==> src/rtl/mips_bus_arbiter.sv <==
// Two-master Avalon-MM arbiter in front of the single memory slave; ownership parks on the last master.
// Define ARB_LOCK_EN to honour mX_lock with a MAX_HOLD-bounded hold counter.
module mips_bus_arbiter #(
  parameter int MAX_HOLD = 4
) (
  input  logic        clk,
  input  logic        reset,
  input  logic [31:0] m0_address,
  input  logic        m0_read,
  input  logic        m0_write,
  input  logic [31:0] m0_writedata,
  input  logic [3:0]  m0_byteenable,
  input  logic        m0_lock,
  output logic        m0_waitrequest,
  output logic [31:0] m0_readdata,
  input  logic [31:0] m1_address,
  input  logic        m1_read,
  input  logic        m1_write,
  input  logic [31:0] m1_writedata,
  input  logic [3:0]  m1_byteenable,
  input  logic        m1_lock,
  output logic        m1_waitrequest,
  output logic [31:0] m1_readdata,
  output logic [31:0] s_address,
  output logic        s_read,
  output logic        s_write,
  output logic [31:0] s_writedata,
  output logic [3:0]  s_byteenable,
  input  logic        s_waitrequest,
  input  logic [31:0] s_readdata,
  output logic [1:0]  owner
);

  // State encoding doubles as the one-hot owner output.
  typedef enum logic [1:0] {IDLE = 2'b00, OWN0 = 2'b01, OWN1 = 2'b10} state_t;

  state_t state_q, state_d;
  logic   req0, req1, cur_req, oth_req, in_progress, completion, lock_hold;

  assign req0        = m0_read | m0_write;
  assign req1        = m1_read | m1_write;
  assign owner       = state_q;
  assign m0_readdata = s_readdata;
  assign m1_readdata = s_readdata;

  always_comb begin
    s_address      = '0;
    s_read         = 1'b0;
    s_write        = 1'b0;
    s_writedata    = '0;
    s_byteenable   = '0;
    m0_waitrequest = 1'b1;
    m1_waitrequest = 1'b1;
    case (state_q)
      OWN0: begin
        s_address      = m0_address;
        s_read         = m0_read;
        s_write        = m0_write;
        s_writedata    = m0_writedata;
        s_byteenable   = m0_byteenable;
        m0_waitrequest = s_waitrequest;
      end
      OWN1: begin
        s_address      = m1_address;
        s_read         = m1_read;
        s_write        = m1_write;
        s_writedata    = m1_writedata;
        s_byteenable   = m1_byteenable;
        m1_waitrequest = s_waitrequest;
      end
      default: ;
    endcase
  end

  always_comb begin
    cur_req = 1'b0;
    oth_req = 1'b0;
    case (state_q)
      OWN0:    begin cur_req = req0; oth_req = req1; end
      OWN1:    begin cur_req = req1; oth_req = req0; end
      default: ;
    endcase
  end

  assign in_progress = cur_req & s_waitrequest;
  assign completion  = cur_req & ~s_waitrequest;

`ifdef ARB_LOCK_EN
  localparam int HW = $clog2(MAX_HOLD + 1);

  logic [HW-1:0] hold_cnt_q, hold_cnt_d, hold_upd;
  logic          cur_lock;

  always_comb begin
    cur_lock = 1'b0;
    case (state_q)
      OWN0:    cur_lock = m0_lock;
      OWN1:    cur_lock = m1_lock;
      default: ;
    endcase
  end

  // Lock decision uses the count including this cycle's completion.
  always_comb begin
    hold_upd = hold_cnt_q;
    if (completion && hold_cnt_q != HW'(MAX_HOLD))
      hold_upd = hold_cnt_q + 1'b1;
  end

  assign lock_hold  = cur_lock && (hold_upd < HW'(MAX_HOLD));
  assign hold_cnt_d = (state_d != state_q) ? '0 : hold_upd;

  always_ff @(posedge clk) begin
    if (reset) hold_cnt_q <= '0;
    else       hold_cnt_q <= hold_cnt_d;
  end
`else
  localparam int unused_max_hold = MAX_HOLD;
  logic unused_lock;
  assign unused_lock = m0_lock ^ m1_lock;
  assign lock_hold   = 1'b0;
`endif

  // Ownership only moves at a boundary; an in-progress transfer is never abandoned.
  always_comb begin
    state_d = state_q;
    case (state_q)
      IDLE: begin
        if (req0)      state_d = OWN0;
        else if (req1) state_d = OWN1;
      end
      OWN0:    if (!in_progress && oth_req && !lock_hold) state_d = OWN1;
      OWN1:    if (!in_progress && oth_req && !lock_hold) state_d = OWN0;
      default: state_d = IDLE;
    endcase
  end

  always_ff @(posedge clk) begin
    if (reset) state_q <= IDLE;
    else       state_q <= state_d;
  end

endmodule

==> config.mk <==
export PLATFORM = asap7
export DESIGN_NAME = mips_bus_arbiter
export DESIGN_NICKNAME = d
export VERILOG_FILES = /design/src/rtl/mips_bus_arbiter.sv
export SDC_FILE = /design/constraint.sdc
export NUM_CORES = 1
export LEC_CHECK = 0
export CAP_MARGIN = 20
export CORE_AREA = 1 1 9.8 10
export CORNER = BC
export CTS_BUF_LIST = BUFx16f_ASAP7_75t_R
export CTS_CLUSTER_SIZE = 24
export DETAILED_ROUTE_END_ITERATION = 6
export DIE_AREA = 0 0 10.8 11
export DONT_BUFFER_PORTS = 1
export PLACE_DENSITY = 0.5
export SLEW_MARGIN = 20
export SYNTH_ARGS = -nofsm -noshare
export SYNTH_HDL_FRONTEND = slang
export SYNTH_SLANG_ARGS = --single-unit
export TNS_END_PERCENT = 50
==> constraint.sdc <==
# times in ps, capacitances in fF
create_clock -name clk -period 120 [get_ports clk]
set_clock_uncertainty 5 [all_clocks]
set_input_delay 12 -clock clk [delete_from_list [all_inputs] [get_ports clk]]
set_output_delay 12 -clock clk [all_outputs]
set_load 0.5 [all_outputs]
==> asap7_excerpts/config.mk <==
# Some lines of asap7/config.mk
# The design's config.mk overrides what is set with ?=.
export DONT_USE_CELLS          = *x1p*_ASAP7* *xp*_ASAP7*
export DONT_USE_CELLS          += SDF* ICG*
export IO_PLACER_H             ?= M4
export IO_PLACER_V             ?= M5
export PLACE_DENSITY ?= 0.60
export MIN_ROUTING_LAYER       ?= M2
export MIN_CLK_ROUTING_LAYER   ?= M4
export MAX_ROUTING_LAYER       ?= M7
==> asap7_excerpts/tech.lef <==
# Some lines of asap7/lef/asap7_tech_1x_201209.lef
LAYER M2
  TYPE ROUTING ;
  DIRECTION HORIZONTAL ;
  WIDTH 0.018 ;
  PITCH 0.045 0.036 ;
END M2
LAYER M3
  TYPE ROUTING ;
  DIRECTION VERTICAL ;
  PITCH 0.036 ;
  WIDTH 0.018 ;
END M3
LAYER M4
  TYPE ROUTING ;
  DIRECTION HORIZONTAL ;
  PITCH 0.048 ;
  WIDTH 0.024 ;
END M4
LAYER M5
  TYPE ROUTING ;
  DIRECTION VERTICAL ;
  PITCH 0.048 ;
  WIDTH 0.024 ;
END M5
LAYER M6
  TYPE ROUTING ;
  DIRECTION HORIZONTAL ;
  PITCH 0.064 ;
  WIDTH 0.032 ;
END M6
LAYER M7
  TYPE ROUTING ;
  DIRECTION VERTICAL ;
  PITCH 0.064 ;
  WIDTH 0.032 ;
  TYPE ROUTING ;
  DIRECTION VERTICAL ;
END M7
# Some lines of asap7/lef/asap7sc7p5t_28_R_1x_220121a.lef
SITE asap7sc7p5t
  CLASS CORE ;
  SIZE 0.054 BY 0.270 ;
END asap7sc7p5t
==> asap7_excerpts/setRC.tcl <==
# Some lines of asap7/setRC.tcl
# Resistance in kohm and capacitance in fF, per um of wire. Final timing uses extracted values instead.
set_layer_rc -layer M2 -resistance 4.62311E-02 -capacitance 1.84542E-01
set_layer_rc -layer M3 -resistance 3.63251E-02 -capacitance 1.53955E-01
set_layer_rc -layer M4 -resistance 2.03083E-02 -capacitance 1.89434E-01
set_layer_rc -layer M5 -resistance 1.93005E-02 -capacitance 1.71593E-01
set_layer_rc -layer M6 -resistance 1.18619E-02 -capacitance 1.76146E-01
set_layer_rc -layer M7 -resistance 1.25311E-02 -capacitance 1.47030E-01
set_wire_rc -signal -resistance 3.23151E-02 -capacitance 1.73323E-01
set_wire_rc -clock -resistance 5.13971E-02 -capacitance 1.44549E-01
==> asap7_excerpts/cells.lib <==
/* Parts of the Liberty data used for synthesis and timing (excerpt, values as in the source). It
   holds, for a selection of cell families, the type with the most instances after synthesis (run
   1). It also covers part of the worst setup path after synthesis (run 1). Delay tables are given
   for some arcs of that path, cut to the rows and columns near its slews and loads. Where several
   tables fit an arc's edges, the slowest sets its delay; tables that set no delay on this path are
   left out. All files have the units and conditions of the first. Everything else is left out. */
/* asap7/lib/NLDM/asap7sc7p5t_AO_RVT_FF_nldm_211120.lib.gz */
library (asap7sc7p5t_AO_RVT_FF_nldm_211120) {
  delay_model : table_lookup;
  capacitive_load_unit (1,ff);
  leakage_power_unit : "1pW";
  time_unit : "1ps";
  voltage_unit : "1V";
  input_threshold_pct_fall : 50;
  input_threshold_pct_rise : 50;
  nom_temperature : 0;
  nom_voltage : 0.77;
  output_threshold_pct_fall : 50;
  output_threshold_pct_rise : 50;
  slew_lower_threshold_pct_fall : 10;
  slew_lower_threshold_pct_rise : 10;
  slew_upper_threshold_pct_fall : 90;
  slew_upper_threshold_pct_rise : 90;
  operating_conditions (PVT_0P77V_0C) {
    process : 1;
    temperature : 0;
    voltage : 0.77;
  }
  lu_table_template (delay_template_7x7_x1) {
    variable_1 : input_net_transition;
    variable_2 : total_output_net_capacitance;
  }
  cell (AO22x2_ASAP7_75t_R) {
    area : 0.1458;
    leakage_power () {
      value : 123.291;
    }
    pin (Y) {
      direction : output;
      function : "(A1 * A2) + (B1 * B2)";
      timing () {
        related_pin : "B1";
        timing_sense : positive_unate;
        timing_type : combinational;
        when : "(!A1 * A2 * B2)";
        cell_fall (delay_template_7x7_x1) {
          index_1 ("5, 10");
          index_2 ("1.44, 2.88, 5.76");
          values ( \
            "18.8397, 21.364, 25.5227", \
            "20.2553, 22.7792, 26.9496" \
          );
        }
      }
    }
    pin (A1) {
      direction : input;
      capacitance : 0.572704;
      rise_capacitance : 0.572704;
      fall_capacitance : 0.572347;
    }
    pin (A2) {
      direction : input;
      capacitance : 0.622443;
      rise_capacitance : 0.615006;
      fall_capacitance : 0.622443;
    }
    pin (B1) {
      direction : input;
      capacitance : 0.609381;
      rise_capacitance : 0.609381;
      fall_capacitance : 0.601837;
    }
    pin (B2) {
      direction : input;
      capacitance : 0.648766;
      rise_capacitance : 0.648766;
      fall_capacitance : 0.64873;
    }
  }
}
/* asap7/lib/NLDM/asap7sc7p5t_INVBUF_RVT_FF_nldm_220122.lib.gz */
library (asap7sc7p5t_INVBUF_RVT_FF_nldm_211120) {
  lu_table_template (delay_template_7x7_x1) {
    variable_1 : input_net_transition;
    variable_2 : total_output_net_capacitance;
  }
  cell (BUFx2_ASAP7_75t_R) {
    area : 0.0729;
    leakage_power () {
      value : 86.9786;
    }
    pin (Y) {
      direction : output;
      function : "A";
    }
    pin (A) {
      direction : input;
      capacitance : 0.577042;
      rise_capacitance : 0.577042;
      fall_capacitance : 0.576706;
    }
  }
  cell (BUFx6f_ASAP7_75t_R) {
    area : 0.1458;
    pin (Y) {
      direction : output;
      function : "A";
      timing () {
        related_pin : "A";
        timing_sense : positive_unate;
        timing_type : combinational;
        cell_fall (delay_template_7x7_x1) {
          index_1 ("10, 20");
          index_2 ("5.76, 11.52");
          values ( \
            "14.9841, 17.745", \
            "18.0847, 20.795" \
          );
        }
      }
    }
    pin (A) {
      direction : input;
      capacitance : 1.33316;
      rise_capacitance : 1.33316;
      fall_capacitance : 1.32962;
    }
  }
  cell (INVx5_ASAP7_75t_R) {
    area : 0.10206;
    pin (Y) {
      direction : output;
      function : "!A";
      timing () {
        related_pin : "A";
        timing_sense : negative_unate;
        timing_type : combinational;
        cell_fall (delay_template_7x7_x1) {
          index_1 ("40, 80");
          index_2 ("2.88, 5.76");
          values ( \
            "8.20061, 11.4463", \
            "10.0308, 14.3484" \
          );
        }
      }
    }
    pin (A) {
      direction : input;
      capacitance : 3.22842;
      rise_capacitance : 3.22842;
      fall_capacitance : 3.22213;
    }
  }
}
/* asap7/lib/NLDM/asap7sc7p5t_SIMPLE_RVT_FF_nldm_211120.lib.gz */
library (asap7sc7p5t_SIMPLE_RVT_FF_nldm_250407) {
  lu_table_template (delay_template_7x7) {
    variable_1 : input_net_transition;
    variable_2 : total_output_net_capacitance;
  }
  cell (AND2x4_ASAP7_75t_R) {
    area : 0.1458;
    pin (Y) {
      direction : output;
      function : "(A * B)";
      timing () {
        related_pin : "B";
        timing_sense : positive_unate;
        timing_type : combinational;
        cell_fall (delay_template_7x7) {
          index_1 ("5, 10, 20");
          index_2 ("5.76, 11.52");
          values ( \
            "15.6306, 19.4285", \
            "17.2763, 21.0805", \
            "20.4022, 24.2237" \
          );
        }
      }
    }
    pin (A) {
      direction : input;
      capacitance : 1.12829;
      rise_capacitance : 1.12829;
      fall_capacitance : 1.10568;
    }
    pin (B) {
      direction : input;
      capacitance : 1.0873;
      rise_capacitance : 1.08537;
      fall_capacitance : 1.0873;
    }
  }
  cell (OR3x1_ASAP7_75t_R) {
    area : 0.08748;
    cell_leakage_power : 72.8067;
    leakage_power () {
      value : 72.8067;
    }
    pin (Y) {
      direction : output;
      function : "(A) + (B) + (C)";
    }
    pin (A) {
      direction : input;
      capacitance : 0.653695;
      rise_capacitance : 0.653695;
      fall_capacitance : 0.652467;
    }
    pin (B) {
      direction : input;
      capacitance : 0.613187;
      rise_capacitance : 0.60146;
      fall_capacitance : 0.613187;
    }
    pin (C) {
      direction : input;
      capacitance : 0.646268;
      rise_capacitance : 0.633163;
      fall_capacitance : 0.646268;
    }
  }
}
/* asap7/lib/NLDM/asap7sc7p5t_SEQ_RVT_FF_nldm_220123.lib */
library (asap7sc7p5t_SEQ_RVT_FF_nldm_220123) {
  lu_table_template (delay_template_7x7) {
    variable_1 : input_net_transition;
    variable_2 : total_output_net_capacitance;
  }
  cell (DFFHQNx1_ASAP7_75t_R) {
    area : 0.2916;
    leakage_power () {
      value : 150.698;
    }
    pin (QN) {
      direction : output;
      function : "IQN";
      timing () {
        related_pin : "CLK";
        timing_sense : non_unate;
        timing_type : rising_edge;
        cell_rise (delay_template_7x7) {
          index_1 ("5, 10, 20");
          index_2 ("5.76, 11.52");
          values ( \
            "51.6495, 67.6078", \
            "53.2093, 69.1807", \
            "55.7888, 71.7458" \
          );
        }
      }
    }
    pin (CLK) {
      direction : input;
      capacitance : 0.52201;
      rise_capacitance : 0.517449;
      fall_capacitance : 0.52201;
    }
    pin (D) {
      direction : input;
      capacitance : 0.62135;
      rise_capacitance : 0.62135;
      fall_capacitance : 0.619256;
    }
    ff (IQN,IQNN) {
      clocked_on : "CLK";
      next_state : "!D";
    }
  }
}
=== After elaboration in Yosys (flattened, before gate mapping) ===
Index checks and enable logic that the tools add are counted.

* Input bits: 177
* Flip-flop bits (word level): 2
* Output and inout port bits: 138
* Logic and storage cells: 27

* Mux-type cells: 14
* Equal/unequal tests: 5
* Bitwise logic cells: 3
* Reduce and logical (&&, ||, !) cells: 4

{| class="wikitable"
|+ Operators with widths
! cell !! count
|-
| one-hot mux 32 bit (2 select lines) || 2
|-
| two-way mux 2 bit || 4
|-
| one-hot mux 1 bit (2 select lines) || 4
|-
| one-hot mux 4 bit (2 select lines) || 1
|-
| one-hot mux 2 bit (3 select lines) || 1
|-
| != test 2 bit (second input constant) || 2
|-
| != test 3 bit (second input constant) || 1
|-
| AND reduction 3 bit || 1
|-
| == test 2 x 1 -> 1 bit (second input constant) || 1
|-
| == test 2 bit (second input constant) || 1
|-
| logical NOT 2 bit || 1
|-
| two-way mux 1 bit || 2
|-
| bitwise OR 1 bit || 2
|-
| bitwise AND 1 bit || 1
|-
| logical AND 1 bit || 1
|-
| logical NOT 1 bit || 1
|}

=== Depth between registers and ports, before layout ===
Gate-level depths: netlist (run 1).

* Depth after elaboration: 7
* Gate-level depth with buffers: 4
* Depth with buffers taken out: 3

=== Worst setup path before layout (run 1) ===
Ideal clock, no wire load.

* Path kind: flip-flop to output port
* From: reg state_q[0] (netlist: owner[0])
* To: out s_address[0]
* Path slack: -15.2 ps
* Arrival: 118.2 ps
* Required time: 103.0 ps
* Path buffers: 1
* Stages on the path, launching flop included: 5
* Cells stage by stage: DFFHQNx1 INVx5 AND2x4 BUFx6f AO22x2

* Cells in the longest elaborated chain, start to end: 2
* Elaborated cells between the ends (all ways): 3
* Classes of those cells: eq/ne (2); mux (1)

{| class="wikitable"
|+ Ends and longest elaborated chain
! item !! RTL line !! source
|-
| start, declared || 37 || <nowiki>state_t state_q, state_d;</nowiki>
|-
| start signal, assigned || 140 || <nowiki>else state_q <= state_d;</nowiki>
|-
| == test 2 bit / == test 2 x 1 -> 1 bit (equally long branches) || 54 || <nowiki>case (state_q)</nowiki>
|-
| one-hot mux 32 bit (2 select lines) * || 54 ||
|-
| end, declared || 24 || <nowiki>output logic [31:0] s_address,</nowiki>
|}

Every way passes the cells marked *; elsewhere a longest branch is shown, timed or not.

=== Worst setup path after layout (run 1) ===
* From: reg state_q[0] (netlist: owner[0])
* To: out s_address[9]

The elaborated chain is that of the path after synthesis.

=== Cells and area after synthesis (run 1), for the excerpt's cell types ===
{| class="wikitable"
|+ Cells by type
! library cell !! count !! total area (um2)
|-
| AO22x2 || 70 || 10.206
|-
| BUFx2 || 64 || 4.666
|-
| BUFx6f || 14 || 2.041
|-
| OR3x1 || 3 || 0.262
|-
| DFFHQNx1 || 2 || 0.583
|-
| AND2x4 || 2 || 0.292
|-
| INVx5 || 2 || 0.204
|-
| types not in the excerpt (12) || 13 || 1.341
|-
| total || 170 || 19.596
|}

=== Slew, load and delay along the worst setup path after synthesis (run 1) ===
Ideal clock, no wire load.

* Path kind: flip-flop to output port
* Launch clock arrival: 0.0 ps

{| class="wikitable"
|+ Arc by arc
! library cell !! pins !! edge in and out !! input transition (ps) !! fanout !! output load (fF) !! cell delay (ps)
|-
| DFFHQNx1 || CLK -> QN || rise -> rise || 0.0 || 6 || 7.25 || 54.2
|-
| INVx5 || A -> Y || rise -> fall || 50.3 || 4 || 2.85 || 8.6
|-
| AND2x4 || B -> Y || fall -> fall || 11.8 || 7 || 9.31 || 20.2
|-
| BUFx6f || A -> Y || fall -> fall || 15.7 || 10 || 6.02 || 16.9
|-
| AO22x2 || B1 -> Y || fall -> fall || 8.7 || 1 || 0.50 || 18.2
|}

* Arrival: 118.2 ps
* Required time: 103.0 ps
* Path slack: -15.2 ps

==> results.cfg, run 1 <==
[run_status]
status = finished with violations
violations = negative setup slack

[detailed_routing]
ant_nets = 0
vias_per_cell = 8.90
drtIter0Drc = 11
route.detailed.drc = 0
wl_microns = 704
drt_pre_antenna_iters = 3
wire_per_inst_microns = 3.89
dr_total_vias = 1611

[setup_path]
slowest_stage = DFFHQNx2
cp.arrival_ps = 145
critPathCaptureType = primary output
start_kind = flop
crit_family = flip-flops
cp_slowest_stage_delay_ps = 48
crit_buf_inv = 2
crit_required_ps = 103
worstSetupPathType = reg -> out
cp_cell_sequence = INVx5, AND2x4, BUFx12f, AO22x2
worstPathMaxFanout = 17

[clock_network]
cts_made_buffers = 3
h-tree-depth = 1
clk_latency_ps = 26
clock-sinks = 2
cts_root_buf = BUFx16f
cts_tree = built
clkSlewWorstSetupHoldPaths_ps = 5
cts.path.max_buffers = 2

[sta]
period_needed_ps = 162
clock.fmax_mhz = 6160
hold_viol_final = 0
maxSlewHeadroom_pct = 91.2
tightest_slew_ps = 28.1
drv_slew = 0
setup_viol = 74
rsz0062_at_grt = true
finalCritPeriodShare_pct = 135
finalWorstSetupSlack_ps = -42.3

[layout]
fin_area_sq_um = 18.6
register_area_sq_um = 0.612
diodes = 0
syn2layout_area_growth_pct = -4.84
multi_input_area_sq_um = 12.1
nNetsFinal = 294
largest_reg_flops = 2
drive_gt1_share_pct = 89.6
post-route-util_pct = 23.9
fillerInstances = 314

[die]
pin_count = 315
rows = 33
die_height_microns = 11
core_sq_um = 77.9
die_w_microns = 10.8
initial_core_util_pct = 25.1
dieArea_sq_um = 119

[synthesis]
yosysUniqueCellTypes = 19
yosysSeqAreaShare_pct = 2.98
ys_warn_count = 1
synth.avg_cell_area_sq_um = 0.115
synthCells = 170
mappedNetlistArea_sq_um = 19.6
synth-seq-cells = 2
syn_nets = 347

[pwr]
power.total_mw = 0.533
p_leak_nw = 11.7
max-vdd-ir-drop_v = 0.00496
power.density_nw_per_um2 = 28600

[min_path]
hold_class = in -> reg

[global_routing]
grt_use_total_pct = 6.05
grt_start_max_net_pins = 38
grt_pass1_vias = 1645
overflow = 0
grt_first_pass_wirelength_microns = 891

[placement]
dpl_cell_area_sq_um = 15.9
post-place-ws_ps = -24.4
gp_congestion = 0.546
hpwl_microns = 577
io_buffers = 0

[run]
maxCapViolations = 0
-- cells in the final DEF, fill, tap and decap left out, drive strengths merged --
cell type / count
NOR2: 2
BUF: 23
OR3: 3
OA21: 1
OAI21: 1
OR2: 1
AO21: 1
NAND2: 1
AND2: 2
INV: 3
DFFHQN: 2
OA211: 1
AO22: 70
OA31: 1
AOI21: 1
AND3: 1
AND4: 1
-- tightest hold or removal path: stages --
cell and delay [ps]:
NOR2x1 7, OR3x1 14, AOI21x1 7
-- path summary, 6_finish.rpt --
kind / startpoint / to / slack [ps] / cells after the start
setup / recovery: owner[0] / s_address[9] / -42 / 4
hold / removal: m0_write / owner[0] / 0.7 / 3
setup reg to reg: owner[0] / owner[1] / -16 / 4
hold reg to reg: owner[0] / owner[0] / 71 / 4
-- cell type report --
type,count,area share [%]
sequential,2,3.28
multi-input combinational,87,64.7
timing repair buffer,20,15.2
tap,66,10.3
clock buffer,3,5.16
inverter,3,1.33
-- metrics by stage --
step,hold slack [ps],std cells,TNS (ps)
after floorplan,3.02,170,-729
after CTS,0.179,178,-2905
after global placement,3.30,167,-1364
after global routing,0.718,181,-3225
after detailed placement,3.43,167,-1478
final,0.705,181,-2898
-- cells in the mapped netlist --
master    instances  area, sq um
NAND2x1           1       0.0875
AND2x4            2        0.292
AO21x1            1       0.0875
NOR2x1            2        0.175
BUFx6f           14         2.04
OA211x2           1        0.117
OR3x1             3        0.262
INVx1             1       0.0437
OA21x2            1        0.102
AOI21x1           1        0.117
OAI21x1           1        0.117
DFFHQNx1          2        0.583
INVx5             2        0.204
OR2x2             1       0.0875
AO22x2           70         10.2
AND4x1            1        0.102
BUFx2            64         4.67
AND3x1            1       0.0875
OA31x2            1        0.219
-- power breakdown --
group	switching (mW)	total [mW]	internal [mW]
clock network	0.0348	0.261	0.226
logic	0.0924	0.238	0.146
registers	0.00440	0.0338	0.0294
total	0.132	0.533	0.401
-- routing by layer --
layer	vias up	wire length, microns	GRT usage, %
M7	-	0	0
M6	0	13	1.29
M5	43	107	5.25
M4	173	183	6.80
M3	261	246	10.0
M2	661	153	7.84
M1	473	-	-
-- cells by family (layout without fill, tap and decap cells) --
| logic type | after synthesis | after routing | share of synthesized area [%] |
|---|---|---|---|
| and+or+nand+nor | 11 | 11 | 5.58 |
| AOI/OAI and AO/OA | 76 | 76 | 56.0 |
| buffers and inverters | 81 | 26 | 35.5 |
| DFF | 2 | 2 | 2.98 |
-- timing repair --
| item | CTS | global route |
|---|---|---|
| cloned | 2 | 2 |
| endpoints found under the hold margin | 2 | 0 |
| setup endpoints to repair | 74 | 74 |
| pin swaps | 3 | 2 |
| hold buffers | 5 | 0 |
| setup buffers | 1 | 1 |
| gates resized for setup | 9 | 5 |
No activity file was read; power rests on OpenSTA's default activity.
==> run 2: changes to the inputs <==
--- a/config.mk
+++ b/config.mk
@@ -18,4 +18,3 @@
 export SYNTH_ARGS = -nofsm -noshare
 export SYNTH_HDL_FRONTEND = slang
 export SYNTH_SLANG_ARGS = --single-unit
-export TNS_END_PERCENT = 50
==> results.cfg, run 2 (synthesis results as in run 1) <==
[pwr]
switching_share_pct = 24.3
combPwrFrac_pct = 47.1
p_sw_mw = 0.135
power.share.clock_pct = 46.9
p_leak_nw = 12.9
max-vdd-ir-drop_v = 0.00661
p_seq_share_pct = 6.1
power.density_nw_per_um2 = 28100
power.total_mw = 0.555
power.internal_mw = 0.420

[layout]
largest_reg_flops = 2
drive_gt1_share_pct = 91.0
nNetsFinal = 301
final_common_cell = AO22x2
syn2layout_area_growth_pct = 0.890
post-route-util_pct = 25.4
diodes = 0
final_cell_mix = 70 x AO22x2, 7 x BUFx12f, 6 x BUFx2, 6 x BUFx3
fin_cells = 188

[sta]
maxSlewHeadroom_pct = 91.2
hold_viol_final = 0
clock.fmax_mhz = 6090
finalCritPeriodShare_pct = 137
finalWorstSetupSlack_ps = -44.3
hold_slack_ps = 1.51
tightest_slew_ps = 28.3
period_needed_ps = 164
final.setup.tns_ps = -2991
rsz0062_at_grt = true
setup_viol = 74
drv_slew = 0

[clock_network]
cts_tree = built
cts_root_buf = BUFx16f
h-tree-depth = 1
cts.path.max_buffers = 2
clock-sinks = 2
clk_latency_ps = 26
clkSlewWorstSetupHoldPaths_ps = 5
cts_made_buffers = 3

[global_routing]
grt_first_pass_wirelength_microns = 885
overflow = 0
grt_start_max_net_pins = 21
grt_use_total_pct = 5.97
grt_pass1_vias = 1679

[detailed_routing]
drt_pre_antenna_iters = 3
wire_per_inst_microns = 3.68
vias_per_cell = 8.45
wl_microns = 691
ant_nets = 0
dr_total_vias = 1588
drtIter0Drc = 20
route.detailed.drc = 0

[die]
die_w_microns = 10.8
initial_core_util_pct = 25.1
rows = 33
pin_count = 315
core_sq_um = 77.9
die_height_microns = 11
dieArea_sq_um = 119

[setup_path]
worstSetupPathType = reg -> out
cp.arrival_ps = 147
worstPathMaxFanout = 9
start_kind = flop
crit_required_ps = 103
critPathCaptureType = primary output

[placement]
io_buffers = 0
post-place-cells = 168
gp_congestion = 0.529
hpwl_microns = 564

[min_path]
hold_class = in -> reg

[run]
maxCapViolations = 0

[run_status]
violations = negative setup slack
status = finished with violations
-- run 2: power groups by stage --
stage / clock, mW / sequential (mW) / combinational [mW]
finish: 0.260 / 0.0338 / 0.261
global route: 0.264 / 0.0340 / 0.275
CTS: 0.262 / 0.0338 / 0.244
detailed placement: 0 / 0.0341 / 0.200
global placement: 0 / 0.0340 / 0.199
floorplan: 0 / 0.0355 / 0.244
-- run 2: critical path, cell delays in order, from the launching register on --
cell and delay, ps:
DFFHQNx2 49, AND2x6 29, BUFx4f 20, AO22x2 20
-- run 2: path summary, 6_finish.rpt --
kind / from / endpoint / slack [ps] / depth (start not counted)
min: m0_read / owner[0] / 2 / 3
max: owner[1] / s_writedata[25] / -44 / 3
max reg2reg: owner[0] / owner[1] / -25 / 5
min reg2reg: owner[0] / owner[0] / 71 / 4
-- run 2: stage by stage --
step / cell area (sq um) / setup slack, ps
2_1_floorplan: 19.6 / -10.3
3_3_place_gp: 16.0 / -18.5
3_5_place_dp: 16.0 / -20.2
4_1_cts: 18.8 / -42.2
5_1_grt: 19.8 / -46.6
6_report: 19.8 / -44.3
-- run 2: repair_timing --
action / 4_1_cts / 5_1_grt
setup buffers: 1 / 2
hold buffers: 6 / 0
resized for setup: 17 / 12
endpoints found under the setup margin: 74 / 74
cloned: 4 / 5
pin swaps: 13 / 6
endpoints found under the hold margin: 2 / 0
-- run 2: layout make-up --
type / instances / area (sq um)
fillers: 324 / 58.2
multi-input cells: 87 / 12.2
repair buffers: 27 / 3.85
well taps: 66 / 1.92
clock buffers: 3 / 0.962
flip-flops and latches: 2 / 0.612
inverters: 3 / 0.248
-- run 2: routing by layer --
metal	wire length [microns]	track usage (%)	vias up
M1	-	-	487
M2	147	8.40	643
M3	243	9.23	246
M4	177	6.20	161
M5	105	5.49	49
M6	17	1.85	2
M7	0	0	-
==> run 3: changes to the inputs <==
==> constraint.sdc (replaced) <==
# times in ps, capacitances in fF
create_clock -name clk -period 139 [get_ports clk]
set_clock_uncertainty 5 [all_clocks]
set_input_delay 13.9 -clock clk [delete_from_list [all_inputs] [get_ports clk]]
set_output_delay 13.9 -clock clk [all_outputs]
set_load 0.5 [all_outputs]
==> results.cfg, run 3 (synthesis results as in run 1) <==
[die]
dieArea_sq_um = 119
pin_count = 315
die_w_microns = 10.8
initial_core_util_pct = 25.1
rows = 33
core_sq_um = 77.9
die_height_microns = 11

[setup_path]
cp.arrival_ps = 148
critPathCaptureType = primary output
start_kind = flop
worstPathMaxFanout = 16
crit_required_ps = 120
worstSetupPathType = reg -> out

[detailed_routing]
vias_per_cell = 8.88
route.detailed.drc = 0
dr_total_vias = 1617
drt_pre_antenna_iters = 3
drtIter0Drc = 19
wire_per_inst_microns = 3.70
ant_nets = 0
wl_microns = 674

[layout]
fin_cells = 182
syn2layout_area_growth_pct = -1.12
final_common_cell = AO22x2
final_cell_mix = 70 x AO22x2, 9 x BUFx12f, 7 x BUFx3
diodes = 0
drive_gt1_share_pct = 90.5
largest_reg_flops = 2
nNetsFinal = 295
post-route-util_pct = 24.9
fin_area_sq_um = 19.4
fillerInstances = 315

[sta]
finalWorstSetupSlack_ps = -27.6
tightest_slew_ps = 28.6
drv_slew = 0
clock.fmax_mhz = 6000
setup_viol = 73
rsz0062_at_grt = true
maxSlewHeadroom_pct = 91.1
finalCritPeriodShare_pct = 120
period_needed_ps = 167
hold_viol_final = 0

[placement]
gp_congestion = 0.538
post-place-cells = 167
io_buffers = 0
hpwl_microns = 557
dpl_cell_area_sq_um = 15.8

[global_routing]
grt_pass1_vias = 1678
gr-usage-m4_pct = 6.13
grt_start_max_net_pins = 19
gr-usage-m2_pct = 8.53
grt_first_pass_wirelength_microns = 869
grt_use_m3_pct = 9.21
overflow = 0
grt_use_total_pct = 5.83
grt_most_used_layer = M3

[clock_network]
cts_root_buf = BUFx16f
clkSlewWorstSetupHoldPaths_ps = 5
clk_latency_ps = 26
cts.path.max_buffers = 2
cts_tree = built
h-tree-depth = 1
cts_made_buffers = 3
clock-sinks = 2

[run_status]
status = finished with violations
violations = negative setup slack

[pwr]
power.density_nw_per_um2 = 24500
p_leak_nw = 12.8
max-vdd-ir-drop_v = 0.00574

[run]
maxCapViolations = 0

[min_path]
hold_class = in -> reg
==> run 3: through the flow <==
step	hold slack (ps)	power [mW]	setup TNS, ps	setup slack [ps]
2_1_floorplan	3.63	0.241	0	1.95
3_3_place_gp	4.01	0.201	-345	-7.38
3_5_place_dp	3.93	0.201	-373	-8.03
4_1_cts	0.237	0.465	-1723	-26.6
5_1_grt	1.27	0.492	-2110	-31.5
6_report	0.741	0.476	-1822	-27.6
==> run 3: final cells by class <==
| type | instances | area (sq um) | share of cell area, % |
|---|---|---|---|
| multi-input cells | 87 | 12.2 | 62.8 |
| inverters | 3 | 0.248 | 1.28 |
| well taps | 66 | 1.92 | 9.93 |
| clock buffers | 3 | 0.962 | 4.97 |
| repair buffers | 21 | 3.46 | 17.8 |
| flip-flops and latches | 2 | 0.612 | 3.16 |
==> run 3: path summary, 6_finish.rpt <==
path             from         endpoint  slack, ps  cells past startpoint
min reg2reg  owner[0]         owner[0]         72                      4
max          owner[1]  s_writedata[18]        -28                      4
min           m0_read         owner[0]        0.7                      3
max reg2reg  owner[0]         owner[1]         -7                      5
==> run 3: worst max-delay path, cell delays in order (launching register included) <==
cell and delay (ps):
DFFHQNx2 49, INVx5 8, AND2x6 23, BUFx12f 16
AO22x2 20
==> run 3: per-layer routing <==
metal / part of all wire, % / vias up / wire length [microns]
M1: - / 475 / -
M2: 25 / 664 / 166
M3: 35 / 256 / 239
M4: 24 / 191 / 159
M5: 14 / 29 / 95
M6: 1.8 / 2 / 12
M7: 0 / - / 0
==> run 3: where the power goes <==
part	internal (mW)	switching (mW)
Combinational	0.138	0.0835
Sequential	0.0254	0.00388
Clock	0.195	0.0292
Total	0.359	0.117
==> run 3: what timing repair did <==
item | 4_1_cts | 5_1_grt
setup endpoints to repair | 73 | 71
endpoints found under the hold margin | 2 | 0
hold buffers | 3 | 0
pin swaps | 20 | 3
resized for setup | 19 | 7
setup buffers | 2 | 2
gates cloned | 4 | 2
